$ cat config.mk
export PLATFORM = asap7
export DESIGN_NAME = rf_wb_scheduler
export DESIGN_NICKNAME = d
export VERILOG_FILES = /design/src/rtl/rf_wb_scheduler.sv
export SDC_FILE = /design/constraint.sdc
export NUM_CORES = 1
export LEC_CHECK = 0
export BUFFER_PORTS_ARGS = -buffer_cell BUFx2_ASAP7_75t_R
export CAP_MARGIN = 20
export CORE_ASPECT_RATIO = 1.75
export CORE_UTILIZATION = 55
export CORNER = TC
export DETAILED_ROUTE_END_ITERATION = 8
export HOLD_SLACK_MARGIN = 8.0
export PLACE_DENSITY = 0.82
export SLEW_MARGIN = 25
export SYNTH_ARGS = -nofsm -noshare
export SYNTH_HDL_FRONTEND = slang
export SYNTH_SLANG_ARGS = --single-unit
$ cat constraint.sdc
# times in ps, capacitances in fF
create_clock -name clk -period 390 [get_ports clk]
set_clock_uncertainty 5 [all_clocks]
set_input_delay 78 -clock clk [delete_from_list [all_inputs] [get_ports clk]]
set_output_delay 78 -clock clk [all_outputs]
set_load 2 [all_outputs]
$ cat src/rtl/rf_wb_scheduler.sv
// Register-file write-port scheduler: round-robin ALU/LSU writeback arbitration,
// a registered write stage and a busy scoreboard that issue checks for RAW/WAW hazards.
module rf_wb_scheduler #(
  parameter int DATA_W = 32,
  parameter int ADDR_W = 5
) (
  input  logic              clk,
  input  logic              rst,
  input  logic              alloc_en,
  input  logic [ADDR_W-1:0] alloc_rg,
  input  logic [ADDR_W-1:0] chk1_rg,
  input  logic [ADDR_W-1:0] chk2_rg,
  output logic              chk1_busy,
  output logic              chk2_busy,
  output logic              alloc_busy,
  input  logic              alu_valid,
  input  logic [ADDR_W-1:0] alu_rg,
  input  logic [DATA_W-1:0] alu_data,
  output logic              alu_ready,
  input  logic              lsu_valid,
  input  logic [ADDR_W-1:0] lsu_rg,
  input  logic [DATA_W-1:0] lsu_data,
  output logic              lsu_ready,
  output logic              w_en,
  output logic [ADDR_W-1:0] write_rg,
  output logic [DATA_W-1:0] write_data,
  output logic              any_busy,
  output logic              err_waw
);

  localparam int NREG = 1 << ADDR_W;
  localparam logic SRC_ALU = 1'b0;
  localparam logic SRC_LSU = 1'b1;

  logic              last_r;
  logic              alu_win_s;
  logic              lsu_win_s;
  logic              xfer_s;
  logic [ADDR_W-1:0] xfer_rg_s;
  logic [DATA_W-1:0] xfer_data_s;
  logic [NREG-1:0]   busy_r;
  logic [NREG-1:0]   busy_set_s;
  logic [NREG-1:0]   busy_clr_s;
  logic [NREG-1:0]   busy_nxt_s;
  logic              waw_s;
  logic              w_en_r;
  logic [ADDR_W-1:0] write_rg_r;
  logic [DATA_W-1:0] write_data_r;
  logic              err_waw_r;

  // Round-robin grant; readies are forced low while reset is asserted.
  always_comb begin
    alu_win_s = 1'b0;
    lsu_win_s = 1'b0;
    if (!rst) begin
      alu_win_s = 1'b0;
      lsu_win_s = 1'b0;
    end else if (alu_valid && lsu_valid) begin
      if (last_r == SRC_LSU) begin
        alu_win_s = 1'b1;
      end else begin
        lsu_win_s = 1'b1;
      end
    end else if (alu_valid) begin
      alu_win_s = 1'b1;
    end else if (lsu_valid) begin
      lsu_win_s = 1'b1;
    end else begin
      alu_win_s = 1'b0;
      lsu_win_s = 1'b0;
    end
  end

  // Select the winning request's destination and data.
  always_comb begin
    xfer_s      = alu_win_s | lsu_win_s;
    xfer_rg_s   = alu_rg;
    xfer_data_s = alu_data;
    if (lsu_win_s) begin
      xfer_rg_s   = lsu_rg;
      xfer_data_s = lsu_data;
    end else begin
      xfer_rg_s   = alu_rg;
      xfer_data_s = alu_data;
    end
  end

  // Scoreboard next state: clear on the edge the file captures, a new alloc overrides the clear.
  always_comb begin
    busy_set_s = {NREG{1'b0}};
    busy_clr_s = {NREG{1'b0}};
    for (int i = 0; i < NREG; i++) begin
      busy_set_s[i] = alloc_en && (alloc_rg == ADDR_W'(i)) && (i != 0);
      busy_clr_s[i] = w_en_r && (write_rg_r == ADDR_W'(i));
    end
    busy_nxt_s    = (busy_r & ~busy_clr_s) | busy_set_s;
    busy_nxt_s[0] = 1'b0;
    waw_s = alloc_en && (alloc_rg != {ADDR_W{1'b0}}) && busy_r[alloc_rg] && !busy_clr_s[alloc_rg];
  end

  // State: scoreboard, registered write port, round-robin pointer and sticky WAW flag.
  always_ff @(posedge clk) begin
    if (!rst) begin
      busy_r       <= {NREG{1'b0}};
      w_en_r       <= 1'b0;
      write_rg_r   <= {ADDR_W{1'b0}};
      write_data_r <= {DATA_W{1'b0}};
      err_waw_r    <= 1'b0;
      last_r       <= SRC_LSU;
    end else begin
      busy_r <= busy_nxt_s;
      if (waw_s) begin
        err_waw_r <= 1'b1;
      end
      // x0 transfers complete the handshake but never reach the file.
      w_en_r <= xfer_s && (xfer_rg_s != {ADDR_W{1'b0}});
      if (xfer_s) begin
        write_rg_r   <= xfer_rg_s;
        write_data_r <= xfer_data_s;
        last_r       <= lsu_win_s ? SRC_LSU : SRC_ALU;
      end
    end
  end

  assign alu_ready  = alu_win_s;
  assign lsu_ready  = lsu_win_s;
  assign chk1_busy  = busy_r[chk1_rg];
  assign chk2_busy  = busy_r[chk2_rg];
  assign alloc_busy = busy_r[alloc_rg];
  assign any_busy   = |busy_r;
  assign w_en       = w_en_r;
  assign write_rg   = write_rg_r;
  assign write_data = write_data_r;
  assign err_waw    = err_waw_r;

endmodule

==> summary.md, run 1 <==
| Metric | Value |
|---|---|
| Register area share after synthesis | `28.2%` |
| Worst-path fanout max | `23` |
| DP Wirelength | `1570 um` |
| Post-synth top area share | `28.2%` |
| Total number of cells along the worst setup path | `8` |
| Inserted Clock Buffers | `9` |
| Main combinational cell family by area after synthesis | `simple AND/OR/NAND/NOR gates` |
| Leakage | `80.0 nW` |
| Fillers | `716` |
| Share of post-route cells with drive strength above 1 | `43.8%` |
| M3 wire len | `1080 um` |
| Synth Register Bits | `71` |
| CP cell instances | `BUFx2 -> BUFx6f -> NAND2x1 -> OA211x2 -> OA21x2 -> OR5x1 -> OA21x2 -> BUFx6f` |
| Reg2Reg Depth | `6` |
| Tcrit/Tclk final | `99.3%` |
| RSZ-0062 raised after global routing | `yes` |
| DR DRC count | `0` |
| FF-to-FF setup slack | `31 ps` |
| Placed instance count | `887` |
| IO Pins | `139` |
| WL M2 | `534 um` |
| Max incr delay on CP | `49 ps` |
| Final hold viol count | `0` |
| Syn avg cell area | `0.110 um2` |
| Pins Over Slew Limit | `0` |
| Drt first pass iters | `5` |
| Critical path's slowest cell | `OR5x1` |
| Skew-Pair Late Insertion Delay | `63 ps` |
| Worst Hold Class | `in -> reg` |
| Vias in the first global route | `6497` |
| Crit path launch | `alloc_rg[0]` |
| Die H | `17.3 um` |
| H-tree Lvls | `3` |
| Relative slew slack | `54.8%` |
| Endpoints failing setup | `0` |
| WL M4 | `255 um` |
| Highest clock rate | `2580 MHz` |
| Hold Slack | `37.6 ps` |
| TritonCTS clock tree | `done` |
| Worst R2R Start | `write_rg[1]$_SDFFE_PN0P_` |
| First-pass GRT wire length | `3060 um` |
| PortBufs | `138` |
| Initial Util | `55.9%` |
| Register area | `20.8 um2` |
| Status | `complete, no violations` |
| Main synth FF type | `DFFHQNx1` |
| Xor/xnor share of the synthesized area | `0.476%` |
| DR vias | `6756` |
| Dominant cell type by area after synthesis | `DFFHQNx1` |
| Post-synthesis simple-gate area fraction | `36.5%` |
| Via density per instance | `7.47` |
| GRT Total Usage | `13.0%` |
| Worst setup path endpoint | `alloc_busy` |
| Largest net degree at the start of global routing | `71` |
| Area occupied by multi-input gates | `44.6 um2` |
| Antenna viol nets, final | `0` |
| Core area | `131 um2` |
| WL final | `1980 um` |
| Startpoint Class | `input pin` |
| Cts hold-fix bufs | `0` |
| Tmin final | `387 ps` |
| Yosys warnings | `1` |
| Compound-cell area share of the yosys netlist | `23.6%` |
| Row Count | `56` |
| Routed len/inst | `2.19 um` |
| WP data required | `307 ps` |
| Placer Congestion | `0.619` |
| Slew @ Worst Pin | `145 ps` |
| Clk slew on worst S/H paths | `26 ps` |
| GRT overflow | `0` |
| Top cells by count, synth | `INVx1, OA211x2, DFFHQNx1, OR3x1, AND3x1` |
| Die ar. | `186 um2` |
| Worst R2R End | `err_waw$_SDFFE_PN0P_` |
| Max cap viols | `0` |
| Worst Path Buf+Inv | `3` |
| WS Path Type | `in -> out` |
| Synthesized instance count | `666` |
| Nets | `883` |
| Clock Sinks | `71` |
| Cell family with most CP delay | `compound AO/OA/AOI/OAI gates` |
| Max clock buf depth | `2` |
| Chip Width | `10.7 um` |
| Top cells by area, synth | `DFFHQNx1, OA211x2, OR3x1` |
| Critical path arrival | `304 ps` |
| Netlist Area Pre-Place | `73.5 um2` |
| Post-synth ARST share | `0%` |
| Most frequent cell after synthesis | `INVx1` |
| ANT cells | `0` |
| Mapped Nets | `760` |
| Fin cells | `905` |
| Hold depth | `2` |
| CTS root buffer | `BUFx4` |
| Initial DRC Count | `179` |
| Power Dens Cells | `6540 mW/mm2` |
| CP Capture Type | `output port` |
| Area Overhead vs Synth | `19.5%` |
| Distinct cells, synth | `27` |
| Maximum VDD drop | `0.00243 V` |
| Fraction of the mapped netlist area in adder cells | `0%` |
[cells in the final DEF, fill, tap and decap left out]
master    netlist  final
AND2x2         40     40
AND3x1         54     54
AND4x1          6      6
AND5x1          3      3
AO21x1         10     10
AO221x1         2      2
AO222x2         1      1
AO22x1          2      2
AO32x1         31     31
BUFx10          0      2
BUFx2          48    135
BUFx24          0      1
BUFx3           4     22
BUFx4           0      9
BUFx6f          3     11
DFFHQNx1       71     67
DFFHQNx2        0      4
INVx1          85     85
INVx2           2      2
INVx3           0      2
INVx5           0      1
NAND2x1        50     50
NOR2x1         41     41
OA211x2        82     82
OA21x2         20     20
OA31x2          2      2
OAI21x1         1      1
OR2x2          13     13
OR3x1          67     67
OR4x1          14     14
OR5x1          11     11
XNOR2x1         2      2
[state kept, by name (all words and copies together), names as in the netlist]
signal and count:
write_rg 5, w_en 1, busy_r 31, last_r 1
err_waw 1, write_data 32
[worst min path at each step]
stage | end | slack [ps] | from
global placement | last_r$_SDFFE_PN1P_ | 47 | last_r$_SDFFE_PN1P_
global route | write_data[15]$_SDFFE_PN0P_ | 34 | lsu_data[15]
finish | write_data[15]$_SDFFE_PN0P_ | 38 | lsu_data[15]
detailed placement | last_r$_SDFFE_PN1P_ | 48 | last_r$_SDFFE_PN1P_
CTS | write_data[15]$_SDFFE_PN0P_ | 37 | lsu_data[15]
floorplan | last_r$_SDFFE_PN1P_ | 46 | last_r$_SDFFE_PN1P_
[layout make-up]
class,count,area share (%)
flip-flops and latches,71,23.6
clock buffers,12,2.01
clock inverters,3,0.282
inverters,87,4.37
multi-input cells,452,50.8
well taps,112,3.72
repair buffers,168,15.2
[per-stage QoR]
step	area (um2)	util, %	worst slack, ps	setup TNS [ps]	total power [W]
2_1_floorplan	73.5	-	37.6	0	0.000364
3_3_place_gp	85.3	64.9	8.88	0	0.000406
3_5_place_dp	85.3	64.9	4.84	0	0.000409
4_1_cts	87.5	66.5	-1.05	-1.05	0.000572
5_1_grt	87.8	66.8	-4.97	-10.6	0.000588
6_report	87.8	66.8	2.64	0	0.000575
[power breakdown]
group	leakage [nW]	total, W	internal [W]	switching (W)
clock network	2.69	0.000172	0.0000919	0.0000800
registers	16.0	0.000241	0.000229	0.0000115
logic	61.2	0.000162	0.0000824	0.0000793
[logic make-up after synthesis]
family	count (synthesis)
flip-flops	71
AO/OA/AOI/OAI	151
AND/OR/NAND/NOR	299
buffers and inverters	143
XOR/XNOR	2
[what timing repair did]
item,4_1_cts,5_1_grt
setup endpoints to repair,2,3
setup buffers,1,2
pin swaps,2,11
gates resized for setup,2,7
[routing by layer]
| layer | vias to the layer above | global-route usage (%) | share of wire (%) |
|---|---|---|---|
| M7 | - | 0 | 0 |
| M6 | 0 | 0 | 0 |
| M5 | 0 | 5.45 | 5.6 |
| M4 | 105 | 5.77 | 13 |
| M3 | 589 | 29.6 | 55 |
| M2 | 3453 | 21.9 | 27 |
| M1 | 2609 | - | - |
Note: power is estimated with default switching activity, not from simulation.
==> inputs of run 2 (changes only) <==
CORE_ASPECT_RATIO = 2   (was 1.75)
==> run 2 against run 1 <==
First-iteration DRC count up 15%. Sequential share of layout area about the same. Final cell count up 1.2%. Via count up 2.1%. Critical path type is now reg -> out. Critical endpoint is now chk2_busy. Largest cell class unchanged. Largest power group unchanged. Highest routed layer unchanged.
==> summary.md, run 2 (same netlist as run 1, synthesis figures left out) <==
| Metric | Value |
|---|---|
| Status | `complete, no violations` |
| Slew @ Worst Pin | `129 ps (-15.7 ps)` |
| PnR worst setup slack | `3.83 ps (+1.19 ps)` |
| GRT overflow | `0 (unchanged)` |
| Relative slew slack | `59.7% (+4.9 points)` |
| DR vias | `6898 (+2.1%)` |
| M3 Use GR | `24.0% (-5.6 points)` |
| DP Wirelength | `1430 um (-8.7%)` |
| Leakage | `80.2 nW (+0.29%)` |
| Most frequent cells in the layout | `BUFx2, INVx1, OA211x2` |
| Core area | `131 um2 (-0.18%)` |
| WP data required | `307 ps (about the same)` |
| Worst-path fanout max | `5 (-78%)` |
| DR DRC count | `0 (unchanged)` |
| RSZ-0062 raised after global routing | `yes` |
| Final hold viol count | `0 (unchanged)` |
| Critical path arrival | `303 ps (about the same)` |
| Final core area utilization | `67.1% (+0.33 points)` |
| Routed len/inst | `2.12 um (-3.2%)` |
| Most common cell after layout, fill and taps aside | `BUFx2` |
| Cts hold-fix bufs | `0 (unchanged)` |
| Skew-Pair Late Insertion Delay | `64 ps (about the same)` |
| DP Worst Slack | `19.3 ps (+14.5 ps)` |
| Tcrit/Tclk final | `99.0% (-0.31 points)` |
| Max FFs per register | `32 (unchanged)` |
| ANT cells | `0 (unchanged)` |
| Vias in the first global route | `6175 (-5.0%)` |
| Grt peak-use layer | `M2` |
| Final instance area | `88.1 um2 (+0.32%)` |
| CP Capture Type | `output port` |
| IO Pins | `139 (unchanged)` |
| Startpoint Class | `register` |
| Cell Area, Placed | `85.5 um2 (+0.17%)` |
| Area Overhead vs Synth | `19.8%` |
| Clk slew on worst S/H paths | `22 ps (-3 ps)` |
| Antenna viol nets, final | `0 (unchanged)` |
| Pins Over Slew Limit | `0 (unchanged)` |
| Drt first pass iters | `4 (-1)` |
| Highest clock rate | `2590 MHz (+0.31%)` |
| Chip Width | `10.2 um (-5.3%)` |
| CTS root buffer | `BUFx4` |
| WS Path Type | `reg -> out` |
| M2 usage | `28.4% (+6.5 points)` |
| Total power | `0.000572 W (-0.55%)` |
| Die H | `18.4 um (+6.1%)` |
| Max clock buf depth | `2 (unchanged)` |
| Inserted Clock Buffers | `9 (unchanged)` |
| Initial DRC Count | `206 (+15%)` |
| Placer Congestion | `0.603 (-2.6%)` |
| Row Count | `60 (+7.1%)` |
| H-tree Lvls | `3 (unchanged)` |
| Die ar. | `187 um2 (+0.52%)` |
| Nets | `886 (+0.34%)` |
| PortBufs | `138 (unchanged)` |
| Clock Sinks | `71 (unchanged)` |
| Initial Util | `56.0% (+0.099 points)` |
| Endpoints failing setup | `0 (unchanged)` |
| Tmin final | `386 ps (-1.19 ps)` |
| Fillers | `762 (+6.4%)` |
| TritonCTS clock tree | `done` |
| Max cap viols | `0 (unchanged)` |
| First-pass GRT wire length | `3000 um (-2.0%)` |
| Worst Hold Class | `in -> reg` |
| Power Dens Cells | `6490 mW/mm2 (-0.86%)` |
| Via density per instance | `7.53 (+0.88%)` |
| M4 Use GR | `3.99% (-1.8 points)` |
| GRT Total Usage | `12.5% (-0.53 points)` |
| WL final | `1940 um (-2.0%)` |
| Maximum VDD drop | `0.00232 V (-4.3%)` |
| Share of post-route cells with drive strength above 1 | `44.3% (+0.59 points)` |
| Largest net degree at the start of global routing | `55 (-23%)` |
[run 2: cell count changes in the layout (fill, tap and decap cells not counted), moves of 2 or more]
| cell | delta |
|---|---|
| BUFx6f | -4 |
| BUFx2 | +2 |
| DFFHQNx1 | -3 |
| DFFHQNx2 | +3 |
| BUFx3 | +7 |
[run 2: metrics by stage]
| stage | cells | hold slack (ps) | TNS (ps) |
|---|---|---|---|
| floorplan | 666 | 45.8 | 0 |
| global placement | 896 | 47.0 | 0 |
| detailed placement | 896 | 47.4 | 0 |
| CTS | 911 | 36.1 | 0 |
| global route | 916 | 35.0 | -2.13 |
| finish | 916 | 37.9 | 0 |
[run 2: layout make-up]
type | instances | area, um2 | area share [%]
Multi-Input combinational cell | 452 | 44.6 | 50.6
Sequential cell | 71 | 20.8 | 23.6
Timing Repair Buffer | 171 | 13.4 | 15.2
Inverter | 87 | 3.83 | 4.35
Tap cell | 120 | 3.50 | 3.97
Clock buffer | 14 | 1.91 | 2.17
Clock inverter | 1 | 0.0729 | 0.0827
[run 2: final timing paths]
path / from / to / slack (ps) / cells after the start
max reg2reg: write_rg[0]$_SDFFE_PN0P_ / err_waw$_SDFFE_PN0P_ / 46 / 6
max: busy_r[7]$_SDFF_PN0_ / chk2_busy / 4 / 7
min reg2reg: last_r$_SDFFE_PN1P_ / last_r$_SDFFE_PN1P_ / 47 / 1
min: alu_valid / last_r$_SDFFE_PN1P_ / 38 / 2
[run 2: metal layers]
layer,up-vias,routed length (um),share of wire [%]
M6,0,0,0
M7,-,0,0
M4,109,270,14
M5,0,117,6.0
M1,2614,-,-
M3,662,943,49
M2,3513,613,32
[run 2: critical path: stages, from the launching register on]
cell,delay (ps)
DFFHQNx2,73
NAND2x1,13
OA211x2,36
OR3x1,30
AND3x1,17
OR3x1,29
AND2x2,22
BUFx3,19
[run 2: repair_timing]
action | in CTS | in global routing
resized for setup | 6 | 5
setup endpoints to repair | 2 | 3
pin swaps | 0 | 10
setup buffers | 0 | 5
[run 2: report_power, final]
part | total [W] | internal (W) | switching [W]
Sequential | 0.000241 | 0.000230 | 0.0000113
Clock | 0.000170 | 0.0000942 | 0.0000759
Combinational | 0.000161 | 0.0000823 | 0.0000782
==> inputs of run 3 (changes only) <==
PLACE_DENSITY = 0.9   (was 0.82)
==> run 3 against run 2 <==
Final area about the same. Non-clock buffer count decreased by 2. Hold slack got worse by 16 ps. Combinational power hardly changed. Sequential power is essentially flat. Sequential share of layout area barely moved. Routed wire length rose by 1.1%.
==> summary.md, run 3 (same netlist as run 1, synthesis figures left out) <==
| Metric | Value |
|---|---|
| Status | `complete, no violations` |
| Leakage | `79.8 nW (-0.43%)` |
| DP Wirelength | `1460 um (+1.6%)` |
| CP dominant cell by count | `OR3x1` |
| Die ar. | `187 um2 (unchanged)` |
| Worst Path Buf+Inv | `1 (unchanged)` |
| Sw Pwr | `0.000173 W (+4.5%)` |
| Max FFs per register | `32 (unchanged)` |
| ANT cells | `0 (unchanged)` |
| WS Path Type | `reg -> out` |
| Cts hold-fix bufs | `0 (unchanged)` |
| Fin cells | `915 (-0.11%)` |
| Nets | `884 (-0.23%)` |
| IO Pins | `139 (unchanged)` |
| GRT Total Usage | `12.5% (+0.073 points)` |
| Area Overhead vs Synth | `19.8% (about the same)` |
| Max cap viols | `0 (unchanged)` |
| WL M4 | `281 um (+4.1%)` |
| Maximum VDD drop | `0.00229 V (-1.2%)` |
| H-tree Lvls | `3 (unchanged)` |
| Slew @ Worst Pin | `127 ps (-1.93 ps)` |
| Part of the power in registers | `42.4% (+0.3 points)` |
| Final core area utilization | `67.1% (about the same)` |
| Sw frac | `30.4% (+1.5 points)` |
| DR DRC count | `0 (unchanged)` |
| Die H | `18.4 um (unchanged)` |
| WL M2 | `608 um (-0.82%)` |
| GRT overflow | `0 (unchanged)` |
| Inserted Clock Buffers | `9 (unchanged)` |
| Chip Width | `10.2 um (unchanged)` |
| Power Dens Cells | `6450 mW/mm2 (-0.62%)` |
| Highest clock rate | `2590 MHz (-0.17%)` |
| Startpoint Class | `register` |
| Critical path arrival | `304 ps (about the same)` |
| Comb pwr share | `28.6% (+0.5 points)` |
| Pins Over Slew Limit | `0 (unchanged)` |
| Most frequent cells in the layout | `BUFx2, INVx1, OA211x2` |
| Placer Congestion | `0.591 (-2.1%)` |
| Initial DRC Count | `152 (-26%)` |
| CP cell instances | `NAND2x1 -> OA211x2 -> OR3x1 -> AND3x1 -> OR3x1 -> AND2x2 -> BUFx3` |
| Fillers | `692 (-9.2%)` |
| WP data required | `307 ps (about the same)` |
| WL final | `1970 um (+1.1%)` |
| M3 wire len | `968 um (+2.7%)` |
| Worst-path fanout max | `5 (unchanged)` |
| CTS root buffer | `BUFx4` |
| Share of post-route cells with drive strength above 1 | `44.4% (+0.056 points)` |
| Tcrit/Tclk final | `99.2% (+0.17 points)` |
| Vias in the first global route | `6477 (+4.9%)` |
| Max clock buf depth | `2 (unchanged)` |
| Routed len/inst | `2.15 um (+1.2%)` |
| Max incr delay on CP | `75 ps (+2 ps)` |
| Placed instance count | `898 (+0.22%)` |
| First-pass GRT wire length | `3040 um (+1.3%)` |
| Antenna viol nets, final | `0 (unchanged)` |
| PortBufs | `138 (unchanged)` |
| Endpoints failing setup | `0 (unchanged)` |
| CP Capture Type | `output port` |
| Tmin final | `387 ps (+0.647 ps)` |
| Core area | `131 um2 (unchanged)` |
| Largest net degree at the start of global routing | `58 (+5.5%)` |
| Drt first pass iters | `6 (+2)` |
| Worst Hold Class | `in -> reg` |
| Relative slew slack | `60.3% (+0.60 points)` |
| Row Count | `60 (unchanged)` |
| Clk slew on worst S/H paths | `26 ps (+4 ps)` |
| RSZ-0062 raised after global routing | `yes` |
| Critical path's slowest cell | `DFFHQNx2` |
| Clock power share | `29.1% (-0.7 points)` |
| Skew-Pair Late Insertion Delay | `64 ps (about the same)` |
| DR vias | `6968 (+1.0%)` |
| Setup TNS | `0 ps (unchanged)` |
| Internal Power | `0.000395 W (-2.8%)` |
| Cell family with most CP delay | `simple AND/OR/NAND/NOR gates` |
| Via density per instance | `7.62 (+1.1%)` |
| TritonCTS clock tree | `done` |
| Final hold viol count | `0 (unchanged)` |
| Clock Sinks | `71 (unchanged)` |
| Most common cell after layout, fill and taps aside | `BUFx2` |
| Initial Util | `56.0% (unchanged)` |
==> run 3: cell types whose count changed in the layout (fill, tap and decap cells not counted), sizes merged <==
| cell | change |
|---|---|
| INV | +2 |
| BUF | -3 |
==> run 3: worst paths after layout <==
kind                             from              endpoint  slack, ps  cells past startpoint
max             busy_r[31]$_SDFF_PN0_             chk1_busy          3                      7
min                         alu_valid   last_r$_SDFFE_PN1P_         22                      2
max reg2reg  write_rg[2]$_SDFFE_PN0P_  err_waw$_SDFFE_PN0P_         55                      6
min reg2reg       last_r$_SDFFE_PN1P_   last_r$_SDFFE_PN1P_         49                      1
==> run 3: worst reg2reg max path, delay by kind of cell, from the launching register on <==
family	cells	stage delay, ps
simple gates	4	172
flops	1	87
compound gates	2	67
==> run 3: power groups by stage <==
| stage | logic, W | clock network [W] | registers [W] |
|---|---|---|---|
| floorplan | 0.000118 | 0 | 0.000246 |
| global placement | 0.000157 | 0 | 0.000249 |
| detailed placement | 0.000158 | 0 | 0.000249 |
| CTS | 0.000159 | 0.000165 | 0.000241 |
| global route | 0.000168 | 0.000171 | 0.000241 |
| finish | 0.000162 | 0.000165 | 0.000241 |
==> run 3: layout make-up <==
class / instances / area, um2 / share of cell area [%]
Clock inverter: 3 / 0.262 / 0.298
Clock buffer: 13 / 1.66 / 1.89
Multi-Input combinational cell: 452 / 44.6 / 50.6
Sequential cell: 71 / 20.8 / 23.6
Timing Repair Buffer: 169 / 13.4 / 15.2
Inverter: 87 / 3.85 / 4.37
Tap cell: 120 / 3.50 / 3.97
==> run 3: layer usage <==
| metal | vias up | track usage (%) |
|---|---|---|
| M7 | - | 0 |
| M6 | 2 | 0 |
| M5 | 4 | 4.93 |
| M4 | 114 | 4.05 |
| M3 | 696 | 24.9 |
| M2 | 3541 | 27.5 |
| M1 | 2611 | - |
==> run 3: repair_timing <==
item / CTS / global route
setup buffers: 0 / 1
endpoints found under the setup margin: 2 / 3
pin swaps: 0 / 11
gates resized for setup: 5 / 8
hold endpoints to repair: 0 / 0
==> run 3: metrics by stage <==
stage | power, W | instance area (um2) | hold slack (ps) | setup WS [ps]
global route | 0.000580 | 88.1 | 19.7 | -3.31
CTS | 0.000565 | 87.8 | 21.3 | 0.514
finish | 0.000568 | 88.1 | 22.1 | 3.19
floorplan | 0.000364 | 73.5 | 45.8 | 37.6
detailed placement | 0.000408 | 85.8 | 48.9 | 20.2
global placement | 0.000406 | 85.8 | 46.8 | 20.5
